File: src/rtl/mux_scan_pkg.sv
`default_nettype none
// ============================================================================
//  Module      : mux_scan_pkg
//  Description : Shared types, defaults and sizing helpers for the
//                8-to-1 mux channel scanner.
//  Revision    : 1.0  initial release
// ============================================================================
package mux_scan_pkg;

  // Default select width; the scanned mux has 2**SEL_W inputs.
  localparam int SEL_W_DEF = 3;

  // Default number of clocks sel is held before mux_y is sampled.
  localparam int DWELL_DEF = 2;

  // State encodings.
  localparam logic [1:0] ST_IDLE = 2'd0;
  localparam logic [1:0] ST_SCAN = 2'd1;
  localparam logic [1:0] ST_DONE = 2'd2;

  typedef enum logic [1:0] {
    IDLE = ST_IDLE,
    SCAN = ST_SCAN,
    DONE = ST_DONE
  } state_t;

  // Channel count for a given select width.
  function automatic int n_ch_of(input int sel_w);
    return 1 << sel_w;
  endfunction

  // Dwell counter width: it only has to count 0..dwell-1, but never
  // narrower than one bit so DWELL=1 still has a legal vector.
  function automatic int dwell_cnt_w(input int dwell);
    if (dwell <= 2) return 1;
    return $clog2(dwell);
  endfunction

endpackage : mux_scan_pkg
`default_nettype wire

File: src/rtl/mux_channel_scanner_if.sv
`default_nettype none
// ============================================================================
//  Module      : mux_channel_scanner_if
//  Description : Control, mux-side and downstream handshake signals of the
//                channel scanner. The slave modport is the scanner's view,
//                the master modport is the controlling environment's view.
//  Revision    : 1.0  initial release
// ============================================================================
interface mux_channel_scanner_if #(
  parameter int SEL_W = mux_scan_pkg::SEL_W_DEF
);
  localparam int N_CH = mux_scan_pkg::n_ch_of(SEL_W);

  logic             start;
  logic [N_CH-1:0]  ch_mask;
  logic             busy;
  logic [SEL_W-1:0] sel;
  logic             mux_y;
  logic [N_CH-1:0]  data;
  logic             data_valid;
  logic             data_ready;

  modport slave (
    input  start,
    input  ch_mask,
    input  mux_y,
    input  data_ready,
    output busy,
    output sel,
    output data,
    output data_valid
  );

  modport master (
    output start,
    output ch_mask,
    output mux_y,
    output data_ready,
    input  busy,
    input  sel,
    input  data,
    input  data_valid
  );

endinterface : mux_channel_scanner_if
`default_nettype wire

File: src/rtl/mux_scan_next_ch.sv
`default_nettype none
// ============================================================================
//  Module      : mux_scan_next_ch
//  Description : Combinational priority search for the lowest enabled
//                channel at or above (include_cur=1) or strictly above
//                (include_cur=0) cur_sel.
//  Revision    : 1.0  initial release
// ============================================================================
module mux_scan_next_ch
  import mux_scan_pkg::*;
#(
  parameter  int SEL_W = SEL_W_DEF,
  localparam int N_CH  = n_ch_of(SEL_W)
) (
  input  logic [N_CH-1:0]  mask,
  input  logic [SEL_W-1:0] cur_sel,
  input  logic             include_cur,
  output logic [SEL_W-1:0] next_sel,
  output logic             found
);

  logic [N_CH-1:0] cand;

  // A channel is a candidate if enabled and in the allowed range.
  generate
    for (genvar i = 0; i < N_CH; i++) begin : g_cand
      assign cand[i] = mask[i] &
                       ((SEL_W'(i) > cur_sel) |
                        (include_cur & (SEL_W'(i) == cur_sel)));
    end
  endgenerate

  // Scan from the top down so the lowest candidate is the last one written.
  always_comb begin
    next_sel = '0;
    found    = 1'b0;
    for (int i = N_CH - 1; i >= 0; i--) begin
      if (cand[i]) begin
        next_sel = SEL_W'(i);
        found    = 1'b1;
      end
    end
  end

endmodule : mux_scan_next_ch
`default_nettype wire

File: src/rtl/mux_channel_scanner.sv
`default_nettype none
// ============================================================================
//  Module      : mux_channel_scanner
//  Description : Steps the select lines of an external 8-to-1 mux through
//                the enabled channels, samples mux_y after DWELL clocks per
//                channel and returns the assembled word over valid/ready.
//  Revision    : 1.0  initial release
// ============================================================================
module mux_channel_scanner
  import mux_scan_pkg::*;
#(
  parameter int SEL_W = SEL_W_DEF,
  parameter int DWELL = DWELL_DEF
) (
  input  logic                   clk,
  input  logic                   rst,
  mux_channel_scanner_if.slave   bus
);

  localparam int               N_CH     = n_ch_of(SEL_W);
  localparam int               CNT_W    = dwell_cnt_w(DWELL);
  localparam logic [CNT_W-1:0] CNT_LAST = CNT_W'(DWELL - 1);

  state_t            state_q, state_d;
  logic [SEL_W-1:0]  sel_q, sel_d;
  logic [CNT_W-1:0]  cnt_q, cnt_d;
  logic [N_CH-1:0]   mask_q, mask_d;
  logic [N_CH-1:0]   shadow_q, shadow_d;
  logic [N_CH-1:0]   data_q, data_d;
  logic              valid_q, valid_d;

  logic [SEL_W-1:0]  first_sel;
  logic              first_found;
  logic [SEL_W-1:0]  next_sel;
  logic              next_found;

  // First channel of a new scan comes straight from the live mask.
  mux_scan_next_ch #(.SEL_W(SEL_W)) u_first_ch (
    .mask        (bus.ch_mask),
    .cur_sel     ('0),
    .include_cur (1'b1),
    .next_sel    (first_sel),
    .found       (first_found)
  );

  // Next channel within a scan uses the latched mask, strictly ascending.
  mux_scan_next_ch #(.SEL_W(SEL_W)) u_next_ch (
    .mask        (mask_q),
    .cur_sel     (sel_q),
    .include_cur (1'b0),
    .next_sel    (next_sel),
    .found       (next_found)
  );

  // Next-state and datapath update; every register holds by default.
  always_comb begin
    state_d  = state_q;
    sel_d    = sel_q;
    cnt_d    = cnt_q;
    mask_d   = mask_q;
    shadow_d = shadow_q;
    data_d   = data_q;
    valid_d  = valid_q;

    unique case (state_q)
      IDLE: begin
        if (bus.start) begin
          if (!first_found) begin
            // Nothing enabled: report an all-zero word immediately.
            data_d  = '0;
            valid_d = 1'b1;
            state_d = DONE;
          end else begin
            mask_d   = bus.ch_mask;
            sel_d    = first_sel;
            cnt_d    = '0;
            shadow_d = '0;
            state_d  = SCAN;
          end
        end
      end

      SCAN: begin
        if (cnt_q == CNT_LAST) begin
          shadow_d[sel_q] = bus.mux_y;
          if (next_found) begin
            sel_d = next_sel;
            cnt_d = '0;
          end else begin
            // Last channel: publish including the bit sampled this edge.
            data_d  = shadow_d;
            valid_d = 1'b1;
            state_d = DONE;
          end
        end else begin
          cnt_d = cnt_q + 1'b1;
        end
      end

      DONE: begin
        if (valid_q && bus.data_ready) begin
          valid_d = 1'b0;
          state_d = IDLE;
        end
      end

      default: begin
        state_d = IDLE;
      end
    endcase
  end

  // State and datapath registers with asynchronous reset.
  always_ff @(posedge clk or posedge rst) begin
    if (rst) begin
      state_q  <= IDLE;
      sel_q    <= '0;
      cnt_q    <= '0;
      mask_q   <= '0;
      shadow_q <= '0;
      data_q   <= '0;
      valid_q  <= 1'b0;
    end else begin
      state_q  <= state_d;
      sel_q    <= sel_d;
      cnt_q    <= cnt_d;
      mask_q   <= mask_d;
      shadow_q <= shadow_d;
      data_q   <= data_d;
      valid_q  <= valid_d;
    end
  end

  assign bus.sel        = sel_q;
  assign bus.data       = data_q;
  assign bus.data_valid = valid_q;
  assign bus.busy       = (state_q != IDLE);

endmodule : mux_channel_scanner
`default_nettype wire

File: src/flat_wrapper.sv
// flat-port wrapper written by rule: the top's interface ports become plain ports
module mux_channel_scanner_flat import mux_scan_pkg::*;
#(
  parameter int SEL_W = SEL_W_DEF,
  parameter int DWELL = DWELL_DEF
)
  (clk, rst, bus_start, bus_ch_mask, bus_mux_y, bus_data_ready, bus_busy, bus_sel, bus_data, bus_data_valid);
  mux_channel_scanner_if #(.SEL_W(SEL_W)) bus_i ();
  input  logic clk;
  input  logic rst;
  input wire logic [$bits(bus_i.start)-1:0] bus_start;
  input wire logic [$bits(bus_i.ch_mask)-1:0] bus_ch_mask;
  input wire logic [$bits(bus_i.mux_y)-1:0] bus_mux_y;
  input wire logic [$bits(bus_i.data_ready)-1:0] bus_data_ready;
  output wire logic [$bits(bus_i.busy)-1:0] bus_busy;
  output wire logic [$bits(bus_i.sel)-1:0] bus_sel;
  output wire logic [$bits(bus_i.data)-1:0] bus_data;
  output wire logic [$bits(bus_i.data_valid)-1:0] bus_data_valid;
  assign bus_i.start = bus_start;
  assign bus_i.ch_mask = bus_ch_mask;
  assign bus_i.mux_y = bus_mux_y;
  assign bus_i.data_ready = bus_data_ready;
  assign bus_busy = bus_i.busy;
  assign bus_sel = bus_i.sel;
  assign bus_data = bus_i.data;
  assign bus_data_valid = bus_i.data_valid;
  mux_channel_scanner #(.SEL_W(SEL_W), .DWELL(DWELL)) u_core (.clk(clk), .rst(rst), .bus(bus_i));
endmodule
File: config.mk
export PLATFORM = asap7
export DESIGN_NAME = mux_channel_scanner_flat
export DESIGN_NICKNAME = d
export VERILOG_FILES = /design/src/rtl/mux_scan_pkg.sv /design/src/rtl/mux_channel_scanner_if.sv /design/src/rtl/mux_scan_next_ch.sv /design/src/rtl/mux_channel_scanner.sv /design/src/flat_wrapper.sv
export SDC_FILE = /design/constraint.sdc
export NUM_CORES = 1
export LEC_CHECK = 0
export BUFFER_PORTS_ARGS = -buffer_cell BUFx2_ASAP7_75t_R
export CAP_MARGIN = 20
export CORE_ASPECT_RATIO = 1.1
export CORE_MARGIN = 2.5
export CORE_UTILIZATION = 63
export CORNER = BC
export DETAILED_ROUTE_END_ITERATION = 10
export MAX_ROUTING_LAYER = M5
export PLACE_DENSITY = 0.95
export SETUP_SLACK_MARGIN = 50.0
export SKIP_LAST_GASP = 1
export SYNTH_ARGS = -nofsm -noshare
export SYNTH_HDL_FRONTEND = slang
export SYNTH_SLANG_ARGS = --single-unit
File: constraint.sdc
# times in ps, capacitances in fF
create_clock -name clk -period 420 [get_ports clk]
set_clock_uncertainty 5 [all_clocks]
set_input_delay 21 -clock clk [delete_from_list [all_inputs] [get_ports clk]]
set_output_delay 21 -clock clk [all_outputs]
set_load 2 [all_outputs]
### Word-level counts from Yosys, hierarchy flattened

Index checks and enable logic that the tools add are counted.

| storage, ports and cells | value |
|---|---|
| flip-flop bits (word level) | 31 |
| bits of input ports | 13 |
| output and inout port bits | 13 |
| logic and storage cells | 110 |

| operators by class | value |
|---|---|
| add/sub/neg operators | 1 |
| $lt $le $gt $ge | 9 |
| equality and inequality tests | 9 |
| multiplexer cells | 64 |
| bitwise gates (word level) | 7 |
| reductions and logical operators | 13 |

Operators by type and width:

| cell | count |
|---|---|
| 3-bit 2-to-1 mux | 19 |
| 8-bit 2-to-1 mux | 7 |
| 8-bit case mux with 2 select lines | 2 |
| 1-bit 2-to-1 mux | 25 |
| 3-bit greater-than comparator (first input constant) | 4 |
| 2-bit 2-to-1 mux | 5 |
| 5-bit AND reduction | 2 |
| 8-bit bitwise mux | 1 |
| 2-bit != test (second input constant) | 4 |
| 4-bit AND reduction | 2 |
| 1-bit AND | 7 |
| 2-bit by 3-bit greater-than comparator with 1-bit output (first input constant) | 2 |
| 2-bit by 1-bit != test with 1-bit output (second input constant) | 3 |
| 2-bit case mux with 3 select lines | 1 |
| 3-bit case mux with 2 select lines | 1 |
| 3-bit AND reduction | 2 |
| 6-bit AND reduction | 1 |
| 3-bit by 4-bit less-than comparator with 1-bit output (second input constant) | 1 |
| 2-bit nonzero test | 2 |
| 1-bit demux with 3-bit select | 1 |
| 3-bit by 1-bit >= comparator with 1-bit output (second input constant) | 1 |
| 1-bit by 3-bit greater-than comparator with 1-bit output (first input constant) | 1 |
| 1-bit case mux with 3 select lines | 1 |
| 3-bit nonzero test | 1 |
| other kinds (6) | 7 |

### Logic depth before layout (Yosys ltp)

Gate-level depths: netlist of the first run.

| depth | value |
|---|---|
| depth after elaboration | 12 |
| mapped depth | 8 |
| gate-level depth less buffers | 6 |

### Hierarchy

From an unflattened synthesis of the first run, not the netlist that was laid out.

| second synthesis, totals | value |
|---|---|
| cells, all modules | 262 |
| area total of the unflattened synthesis | 33.928 um2 |

Modules (own cells, without submodules):

| module | instances | cells an instance | area an instance (um2) | sequential area each (um2) |
|---|---|---|---|---|
| mux_channel_scanner | 1 | 174 | 25.121 | 11.751 |
| mux_scan_next_ch | 2 | 44 | 4.403 | 0.000 |

### Least setup slack after synthesis of the first run

Ideal clock, no wire load.

| timing path | value |
|---|---|
| kind | register to register |
| start point | register u_core.sel_q[0], in the netlist u_core.bus.sel[0] |
| end point | register u_core.data_q[5], in the netlist u_core.bus.data[5] |
| setup time | 14.6 ps |
| data arrival time | 203.9 ps |
| data required time | 400.4 ps |
| slack | 196.4 ps |
| cell stages (with the launch flop) | 9 |
| buffers on the path | 2 |
| clock period less this slack | 223.6 ps |
| cells stage by stage | DFFASRHQNx1 BUFx6f AND2x2 AOI22x1 AND5x2 OAI21x1 BUFx6f NAND2x1 OA21x2 |

| between the ends | value |
|---|---|
| word-level cells in the longest chain between the ends | 11 |
| elaborated cells on any way between the ends | 32 |
| those cells by class | order compare (9); eq/ne (1); mux (13); bitwise (7); reduce/logical (2) |

Ends and longest elaborated chain:

| what | RTL line | source |
|---|---|---|
| from (decl) | mux_channel_scanner.sv:25 | `logic [SEL_W-1:0] sel_q, sel_d;` |
| from (signal assigned) | mux_channel_scanner.sv:125 | `sel_q <= sel_d;` |
| 3-bit greater-than comparator | mux_scan_next_ch.sv:28 | `((SEL_W'(i) > cur_sel) \|` |
| 1-bit AND | mux_scan_next_ch.sv:27 | `assign cand[i] = mask[i] &` |
| 1-bit 2-to-1 mux (7 in series) | mux_scan_next_ch.sv:38 | `if (cand[i]) begin` |
| 2-bit != test (no line) | n/a |  |
| 5-bit AND reduction (no line) | n/a |  |
| to (signal assigned) | mux_channel_scanner.sv:129 | `data_q <= data_d;` |
| to (decl) | mux_channel_scanner.sv:29 | `logic [N_CH-1:0] data_q, data_d;` |

Parallel ways exist; a longest one is shown, timed or not. The select of a mux whose other input is x is not followed.
A chain may end at the register's enable or synchronous reset.

### Worst setup path in the final report of the first run

| timing path | value |
|---|---|
| start point | register u_core.sel_q[2], in the netlist u_core.bus.sel[2] |
| end point | register u_core.data_q[5], in the netlist u_core.bus.data[5] |

Same word-level chain as after synthesis.

==> results of run 1 <==
-- metrics by stage --
step / util (%) / power, mW / setup slack, ps / hold slack (ps) / instance area [µm²]
finish: 79.13 / 0.7258 / 146.4 / 6.040 / 31.84
global placement: 76.38 / 0.6387 / 158.6 / 35.54 / 30.73
global route: 79.13 / 0.7544 / 139.3 / 4.216 / 31.84
CTS: 79.13 / 0.7273 / 149.8 / 4.957 / 31.84
floorplan: - / 0.6085 / 196.4 / 20.88 / 28.61
detailed placement: 76.38 / 0.6446 / 154.6 / 36.04 / 30.73
-- repair_timing --
| action | 4_1_cts | 5_1_grt |
|---|---|---|
| hold buffers | 3 | 0 |
| hold endpoints to repair | 3 | 0 |
| resized for setup | 0 | 0 |
-- per-layer routing --
layer	global-route usage [%]	part of all wire, %
M6	-	0
M3	9.642	49
M7	-	0
M2	9.805	36
M5	1.525	3.2
M4	2.431	12
-- registers in the layout, indices dropped and copies added, names as in the netlist --
signal and flops:
u_core.bus.data 8, u_core.mask_q 7, u_core.cnt_q 1, u_core.bus.sel 3
u_core.state_q 2, u_core.shadow_q 8, u_core.bus.data_valid 1
-- worst max-delay path: cells and delay by family, from the launching register on --
family          cells  cell delay, ps
simple gates        3              86
compound gates      3              80
flops               1              83
-- worst max-delay path by stage --
| stage | start | end | slack (ps) |
|---|---|---|---|
| final | u_core.bus.sel[2]$_DFFE_PP0P_ | u_core.bus.data[5]$_DFFE_PP0P_ | 146 |
| after global routing | u_core.bus.sel[2]$_DFFE_PP0P_ | u_core.bus.data[5]$_DFFE_PP0P_ | 139 |
| after CTS | u_core.bus.sel[2]$_DFFE_PP0P_ | u_core.bus.data[1]$_DFFE_PP0P_ | 150 |
| after detailed placement | u_core.bus.sel[2]$_DFFE_PP0P_ | u_core.bus.data[5]$_DFFE_PP0P_ | 155 |
| after global placement | u_core.bus.sel[2]$_DFFE_PP0P_ | u_core.bus.data[5]$_DFFE_PP0P_ | 159 |
| after floorplan | u_core.bus.sel[0]$_DFFE_PP0P_ | u_core.bus.data[5]$_DFFE_PP0P_ | 196 |
-- cell families after synthesis --
family | Yosys count | share of synthesized area, %
other | 1 | 0.1600
buffers and inverters | 43 | 9.173
AOI/OAI and AO/OA | 59 | 23.20
DFF | 30 | 41.60
and+or+nand+nor | 75 | 25.87
-- final cells by class --
| cell class | instances | area [µm²] | area share [%] |
|---|---|---|---|
| multi-input cells | 134 | 13.41 | 42.12 |
| tie cells | 30 | 1.312 | 4.121 |
| clock buffers | 8 | 0.8894 | 2.793 |
| inverters | 32 | 1.414 | 4.441 |
| flip-flops and latches | 30 | 11.37 | 35.71 |
| repair buffers | 28 | 2.041 | 6.410 |
| well taps | 48 | 1.400 | 4.396 |
-- power by group --
part           internal [mW]  leakage [nW]  switching (mW)
sequential             0.182          3.47          0.0740
combinational          0.193          11.0           0.194
clock                 0.0479         0.674          0.0359
-- placed cells by master (no fill, tap or decap), drive strengths merged, types with 3 or more instances in the layout --
cell       instances
BUF               36
INV               32
DFFASRHQN         30
TIEHI             30
NAND2             28
OA21              20
AO21              14
NOR2              14
OA211              9
OR3                8
OR2                7
OAI21              6
OR4                5
AND3               5
AND2               3
AO32               3
==> flow_summary.yaml, run 1 <==
floorplan:
  die_area_um2: 134.3
  io_pins: 26
  die_y_um: 11.91
  rows: 24
  die_w_um: 11.28
  start_util_pct: 67.93
  coreArea_um2: 40.24
timing:
  hold_viol: 0
  fin_crit_sh_pct: 65.15
  maxSlewHeadroom_pct: 42.77
  rsz0062_at_grt: "no"
  max_freq_mhz: 3655
  timing.final.crit_period_ps: 273.6
  worstMarginPinSlew_ps: 183.1
  finalSetupViolations: 0
  slew_violations: 0
  setup_tns_ps: 0
cts:
  htree_num_levels: 2
  cts_tree: "done"
  clk_latency_ps: 36
  cts_root_buf: "BUFx2"
  cts.sink_count: 30
  clk_pin_slew_ps: 20
  cts.path.max_buffers: 2
  numCtsBuffers: 5
  cts_setup_buffers: 0
global_routing:
  grt-ovfl-total: 0
  grt_pass1_wl_um: 833
  track_usage_pct: 6.270
  grt_max_degree: 31
  grt_pass1_vias: 1832
logic_synthesis:
  synth_common_cells: "INVx1, DFFASRHQNx1, NAND2x1"
  yosysMostFrequentCell: "INVx1"
  ys_ff_latch: 30
  synth_flop_cell: "DFFASRHQNx1"
  synth_largest_area_cell: "DFFASRHQNx1"
  syn_inst: 208
  synth.distinct_cells: 28
  syn_area_per_cell_um2: 0.1314
  synth_top_area_share_pct: 41.60
  synth_area_leaders: "DFFASRHQNx1, NAND2x1, OA21x2"
  yosysSeqAreaShare_pct: 41.60
  syn-cell-area_um2: 27.34
  yosysWarnings: 1
  synthArstFlopShare_pct: 100.0
worst_hold_path:
  hp-start: "bus_ch_mask[3]"
  hold_path_class: "in2reg"
  worstHoldPathCells: 3
  min_to: "u_core.mask_q[3]$_DFFE_PP0P_"
route:
  wl_m2_um: 180
  dr.pass1.iters: 4
  wirelength_um: 503
  drt-vias-per-instance: 6.403
  wl_per_cell_um: 1.623
  m4_length_um: 61
  dr.first_iter.drc_count: 58
  drtAntennaViolNets: 0
  dr_total_vias: 1985
  wl_m3_um: 246
  drcViolationCount: 0
cells_and_area:
  antenna_cells: 0
  fillers: 224
  area_growth_pct: 16.48
  fin_cells: 310
  nets: 274
  drive_gt1_share_pct: 30.15
setup_path:
  regToRegSetupSlack_ps: 146
  worstSetupPathType: "reg2reg"
  cp_cell_sequence: "NAND3x1 -> OA22x2 -> AND5x2 -> OAI21x1 -> NAND2x1 -> OA21x2"
  cp_data_arrival_time_ps: 292
  cp_max_fo: 18
  reg2regPathDepth: 6
  cp_slowest_cell: "DFFASRHQNx1"
  r2r-end: "u_core.bus.data[5]$_DFFE_PP0P_"
  crit_required_ps: 438
  start_kind: "flop"
  worstReg2RegStart: "u_core.bus.sel[2]$_DFFE_PP0P_"
  end_kind: "flop"
  critPathMaxStageDelay_ps: 83
placed_design:
  gp_congestion: 0.5603
  hpwlAfterDp_um: 396.3
  port_buffers: 25
  place_inst: 299
pwr:
  power.leakage_nw: 15.15
  power-per-cell-area_nw_per_um2: 22790
  max-vdd-ir-drop_mv: 3.461
job:
  drv_cap: 0
run_status:
  outcome: "complete, no violations"
Note: power is estimated with default switching activity, not from simulation.
==> run 2, diff against run 1 <==
--- a/config.mk
+++ b/config.mk
@@ -9,11 +9,11 @@
 export CAP_MARGIN = 20
 export CORE_ASPECT_RATIO = 1.1
 export CORE_MARGIN = 2.5
-export CORE_UTILIZATION = 63
+export CORE_UTILIZATION = 58
 export CORNER = BC
 export DETAILED_ROUTE_END_ITERATION = 10
 export MAX_ROUTING_LAYER = M5
-export PLACE_DENSITY = 0.95
+export PLACE_DENSITY = 0.89
 export SETUP_SLACK_MARGIN = 50.0
 export SKIP_LAST_GASP = 1
 export SYNTH_ARGS = -nofsm -noshare
==> constraint.sdc (replaced) <==
# times in ps, capacitances in fF
create_clock -name clk -period 285 [get_ports clk]
set_clock_uncertainty 5 [all_clocks]
set_input_delay 14.25 -clock clk [delete_from_list [all_inputs] [get_ports clk]]
set_output_delay 14.25 -clock clk [all_outputs]
set_load 2 [all_outputs]
==> run 2 against run 1 <==
Effect of this change:
- clock-buffer cell count did not move
- register-to-register slack got worse by 90 ps
- critical endpoint is now u_core.bus.data[4]$_DFFE_PP0P_
- sequential share of layout area down 1.8 points
- sequential power increased by 37%
- cell area up 5.3%
- utilization down 2.5 points
==> flow_summary.yaml, run 2 (synthesis results as in run 1) <==
run_status:
  outcome: "complete, no violations"
global_routing:
  grt_max_degree: 31
  grt-ovfl-total: 0
  track_usage_pct: 5.999
  grt_pass1_vias: 1810
  grt_pass1_wl_um: 857
timing:
  max_freq_mhz: 4370
  maxSlewHeadroom_pct: 41.75
  setup_tns_ps: 0
  worstMarginPinSlew_ps: 186.4
  hold_viol: 0
  worst_slack_ps: 56.17
  rsz0062_at_grt: "no"
  timing.final.crit_period_ps: 228.8
  fin_crit_sh_pct: 80.29
  slew_violations: 0
  finalSetupViolations: 0
route:
  dr_total_vias: 2003
  wl_per_cell_um: 1.606
  dr.pass1.iters: 4
  drt-vias-per-instance: 6.070
  dr.first_iter.drc_count: 47
  drtAntennaViolNets: 0
  wirelength_um: 530
  drcViolationCount: 0
setup_path:
  worstSetupPathType: "reg2reg"
  regToRegSetupSlack_ps: 56
  start_kind: "flop"
  crit_required_ps: 304
  cp_max_fo: 7
  reg2regPathDepth: 8
  r2r-end: "u_core.bus.data[4]$_DFFE_PP0P_"
  worstReg2RegStart: "u_core.bus.sel[1]$_DFFE_PP0P_"
  end_kind: "flop"
  cp_data_arrival_time_ps: 248
cts:
  cts_tree: "done"
  cts.path.max_buffers: 2
  clk_latency_ps: 37
  cts_root_buf: "BUFx2"
  htree_num_levels: 2
  cts.sink_count: 30
  clk_pin_slew_ps: 21
  numCtsBuffers: 5
cells_and_area:
  antenna_cells: 0
  area_growth_pct: 22.62
  drive_gt1_share_pct: 35.00
  nets: 292
  layout_commonest_cell: "BUFx2"
  fillers: 231
  layout_common_cells: "BUFx2, INVx1, DFFASRHQNx1, TIEHIx1, NAND2x1"
floorplan:
  coreArea_um2: 43.74
  start_util_pct: 62.50
  rows: 25
  io_pins: 26
  die_y_um: 12.20
  die_w_um: 11.55
  die_area_um2: 140.8
worst_hold_path:
  hp-start: "bus_ch_mask[2]"
  hold_path_class: "in2reg"
  worstHoldPathCells: 3
  min_to: "u_core.mask_q[2]$_DFFE_PP0P_"
pwr:
  power.leakage_nw: 16.55
  power-per-cell-area_nw_per_um2: 33530
  max-vdd-ir-drop_mv: 6.015
job:
  drv_cap: 0
placed_design:
  port_buffers: 25
  dp_slack_ps: 39.36
  hpwlAfterDp_um: 395.1
  gp_congestion: 0.5776
run 2: cell types whose count changed in the layout (fill, tap and decap cells not counted):
cell     delta
BUFx6f      +1
BUFx2       +8
BUFx12      +1
BUFx8       -2
BUFx3      +10
NAND3x2     +1
NAND3x1     -1
run 2: critical path, cell delays in order, from the launching register on:
cell	delay, ps
DFFASRHQNx1	58
BUFx3	23
NOR2x1	15
AO21x1	16
AND5x2	32
OAI21x1	17
BUFx6f	21
NAND2x1	9
OA21x2	17
run 2: routing by layer:
metal / GRT usage [%] / routed length, µm
M3: 9.667 / 273
M4: 2.157 / 59
M6: - / 0
M2: 8.685 / 177
M7: - / 0
M5: 1.865 / 20
run 2: how the worst max path moves through the flow:
stage / start / endpoint / slack (ps)
global route: u_core.bus.sel[1]$_DFFE_PP0P_ / u_core.bus.data[4]$_DFFE_PP0P_ / 51
CTS: u_core.bus.sel[2]$_DFFE_PP0P_ / u_core.bus.data[4]$_DFFE_PP0P_ / 56
global placement: u_core.bus.sel[1]$_DFFE_PP0P_ / u_core.bus.data[5]$_DFFE_PP0P_ / 44
floorplan: u_core.bus.sel[0]$_DFFE_PP0P_ / u_core.bus.data[5]$_DFFE_PP0P_ / 61
finish: u_core.bus.sel[1]$_DFFE_PP0P_ / u_core.bus.data[4]$_DFFE_PP0P_ / 56
detailed placement: u_core.bus.sel[1]$_DFFE_PP0P_ / u_core.bus.data[4]$_DFFE_PP0P_ / 39
run 2: timing repair:
item,in CTS,in global routing
endpoints found under the setup margin,10,3
hold buffers,9,0
pin swaps,0,1
gates resized for setup,0,1
gates cloned,0,1
setup buffers,5,2
hold endpoints to repair,7,0
run 2: cell type report:
cell class | instances | area (µm²) | area share, %
sequential | 30 | 11.37 | 33.93
multi-input combinational | 134 | 13.54 | 40.41
tap | 50 | 1.458 | 4.350
timing repair buffer | 46 | 3.572 | 10.66
inverter | 32 | 1.414 | 4.219
clock buffer | 8 | 0.8456 | 2.523
tie | 30 | 1.312 | 3.915
run 2: report_power, final:
group / switching, mW / internal, mW
registers: 0.0828 / 0.268
clock network: 0.0536 / 0.0672
logic: 0.327 / 0.325
total: 0.464 / 0.660
run 2: stage by stage:
step | util (%) | cells | cell area [µm²] | power [mW] | hold WS (ps)
floorplan | - | 237 | 28.61 | 0.8967 | 14.13
global placement | 71.33 | 305 | 31.20 | 0.9609 | 28.79
detailed placement | 71.33 | 305 | 31.20 | 0.9676 | 29.11
CTS | 75.77 | 327 | 33.14 | 1.110 | 0.8103
global route | 76.63 | 330 | 33.52 | 1.168 | 0.8381
finish | 76.63 | 330 | 33.52 | 1.124 | 1.981
==> run 3, diff against run 2 <==
--- a/config.mk
+++ b/config.mk
@@ -9,11 +9,11 @@
 export CAP_MARGIN = 20
 export CORE_ASPECT_RATIO = 1.1
 export CORE_MARGIN = 2.5
-export CORE_UTILIZATION = 58
+export CORE_UTILIZATION = 53
 export CORNER = BC
 export DETAILED_ROUTE_END_ITERATION = 10
 export MAX_ROUTING_LAYER = M5
-export PLACE_DENSITY = 0.89
+export PLACE_DENSITY = 0.86
 export SETUP_SLACK_MARGIN = 50.0
 export SKIP_LAST_GASP = 1
 export SYNTH_ARGS = -nofsm -noshare
==> constraint.sdc (replaced) <==
# times in ps, capacitances in fF
create_clock -name clk -period 200 [get_ports clk]
set_clock_uncertainty 5 [all_clocks]
set_input_delay 10 -clock clk [delete_from_list [all_inputs] [get_ports clk]]
set_output_delay 10 -clock clk [all_outputs]
set_load 2 [all_outputs]
==> run 3 against run 2 <==
Effect of this change:
- the run now ends with setup timing unresolved
- cell count is 10% higher
- cell area up 14%
- clock power increased by 43%
- global-route usage is 0.94 points higher
- die area grew 5.4%
- worst setup slack lost 64 ps
- combinational power increased by 93%
- sequential power increased by 37%
- utilization grew 0.086 points
- power increased by 71%
- register-to-register slack worse by 64 ps
- critical path depth unchanged
- critical path type unchanged
- critical endpoint is now u_core.bus.data[5]$_DFFE_PP0P_
- highest routed layer unchanged
==> flow_summary.yaml, run 3 (synthesis results as in run 1) <==
cells_and_area:
  utilization_pct: 76.72
  layout_common_cells: "BUFx2, DFFASRHQNx1, TIEHIx1, INVx1, BUFx3"
  nets: 322
  seq_area_um2: 11.37
  antenna_cells: 0
  drive_gt1_share_pct: 45.81
  multi_input_area_um2: 14.26
  fillers: 242
  fin_area_um2: 38.05
  area_growth_pct: 39.20
  layout_commonest_cell: "BUFx2"
worst_hold_path:
  hold_path_class: "in2reg"
pwr:
  p_clk_share_pct: 9.0
  p_switching_uw: 772.4
  intPower_mw: 1.146
  power.leakage_nw: 21.19
  sw_frac_of_total_pct: 40.27
  pwr-share-comb_pct: 65.9
  pwr-share-seq_pct: 25.1
  power-per-cell-area_nw_per_um2: 50400
  max-vdd-ir-drop_mv: 11.37
timing:
  timing.final.crit_period_ps: 208.1
  hold_viol: 0
  worst_slack_ps: -8.121
  fin_crit_sh_pct: 104.1
  rsz0062_at_grt: "yes"
  maxSlewHeadroom_pct: 71.38
  max_freq_mhz: 4805
  worstMarginPinSlew_ps: 91.58
  finalSetupViolations: 12
  slew_violations: 0
cts:
  htree_num_levels: 2
  numCtsBuffers: 5
  cts.sink_count: 30
  cts_tree: "done"
  cts.path.max_buffers: 2
  clk_latency_ps: 37
  cts_root_buf: "BUFx2"
  clk_pin_slew_ps: 21
floorplan:
  coreArea_um2: 49.60
  die_w_um: 11.85
  die_y_um: 12.53
  io_pins: 26
  die_area_um2: 148.5
  rows: 27
  start_util_pct: 55.11
setup_path:
  cp_cell_sequence: "BUFx6f -> AND2x4 -> AOI22x1 -> AND5x2 -> OAI21x1 -> BUFx6f -> NAND2x1 -> OA21x2"
  cp_slowest_cell: "DFFASRHQNx1"
  crit_required_ps: 220
  path_delay_family: "simple AND/OR/NAND/NOR gates"
  worstSetupPathType: "reg2reg"
  critPathBufInv: 2
  start_kind: "flop"
  critPathMaxStageDelay_ps: 48
  cp_max_fo: 8
  regToRegSetupSlack_ps: -8
  cp_common_cell: "BUFx6f"
  cp_data_arrival_time_ps: 228
  end_kind: "flop"
job:
  drv_cap: 0
route:
  dr_total_vias: 2222
  drtAntennaViolNets: 0
  dr.pass1.iters: 4
  wl_per_cell_um: 1.755
  wirelength_um: 639
  drcViolationCount: 0
  drt-vias-per-instance: 6.104
  dr.first_iter.drc_count: 65
run_status:
  outcome: "finished with violations"
  failed_checks: "setup timing"
global_routing:
  grt_pass1_wl_mm: 1.006
  grt_pass1_vias: 2108
  grt_max_degree: 18
  grt-ovfl-total: 0
  track_usage_pct: 6.938
placed_design:
  hpwlAfterDp_um: 455.6
  gp_congestion: 0.5826
  port_buffers: 25
  post_dp_cell_area_um2: 33.34
run 3: timing repair:
action	in CTS	in global routing
resized for setup	26	8
endpoints found under the hold margin	20	1
setup buffers	11	6
hold buffers	12	1
pin swaps	16	14
gates cloned	1	0
setup endpoints to repair	33	34
run 3: path summary, 6_finish.rpt:
kind	startpoint	endpoint	cells past startpoint
min	bus_data_ready	u_core.bus.data_valid$_DFFE_PP0P_	4
min in group asynchronous	rst	u_core.shadow_q[0]$_DFFE_PP0P_	4
max	u_core.bus.sel[2]$_DFFE_PP0P_	u_core.bus.data[5]$_DFFE_PP0P_	8
max in group asynchronous	rst	u_core.shadow_q[4]$_DFFE_PP0P_	5
min reg2reg	u_core.bus.data[0]$_DFFE_PP0P_	u_core.bus.data[0]$_DFFE_PP0P_	2
max reg2reg	u_core.bus.sel[2]$_DFFE_PP0P_	u_core.bus.data[5]$_DFFE_PP0P_	8
run 3: final cells by class:
class	count	area share, %
Clock buffer	8	2.222
Inverter	32	4.061
Multi-Input combinational cell	134	37.47
Sequential cell	30	29.89
Tap cell	54	4.138
Tie cell	30	3.448
Timing Repair Buffer	76	18.77
run 3: worst reg2reg max path, delay by kind of cell (launching register included):
| kind | cells | stage delay (ps) |
|---|---|---|
| flip-flops | 1 | 48 |
| buffers and inverters | 2 | 40 |
| AO/OA/AOI/OAI | 3 | 41 |
| AND/OR/NAND/NOR | 3 | 62 |
run 3: per-layer routing:
layer | routed length (µm) | part of all wire, % | vias up | GRT usage (%)
M1 | - | - | 862 | -
M7 | 0 | 0 | - | -
M4 | 56 | 8.8 | 19 | 2.294
M6 | 0 | 0 | 0 | -
M3 | 355 | 56 | 107 | 12.24
M2 | 210 | 33 | 1234 | 9.552
M5 | 16 | 2.5 | 0 | 1.518
run 3: per-stage QoR:
| step | hold slack [ps] | setup TNS (ps) | power (mW) | setup WS [ps] | std cells |
|---|---|---|---|---|---|
| after floorplan | 9.884 | -103.4 | 1.348 | -22.27 | 237 |
| after global placement | 24.71 | -1.799 | 1.501 | -1.415 | 325 |
| after detailed placement | 24.81 | -37.95 | 1.522 | -5.227 | 325 |
| after CTS | 1.134 | -36.13 | 1.843 | -4.806 | 357 |
| after global routing | 1.324 | -118.2 | 1.974 | -11.85 | 364 |
| final | 2.078 | -65.02 | 1.918 | -8.121 | 364 |
run 3: power groups by stage:
stage,clock network (mW),registers [mW],logic (mW)
floorplan,0,0.478,0.871
global placement,0,0.483,1.02
detailed placement,0,0.486,1.04
CTS,0.174,0.477,1.19
global route,0.179,0.487,1.31
finish,0.173,0.481,1.26
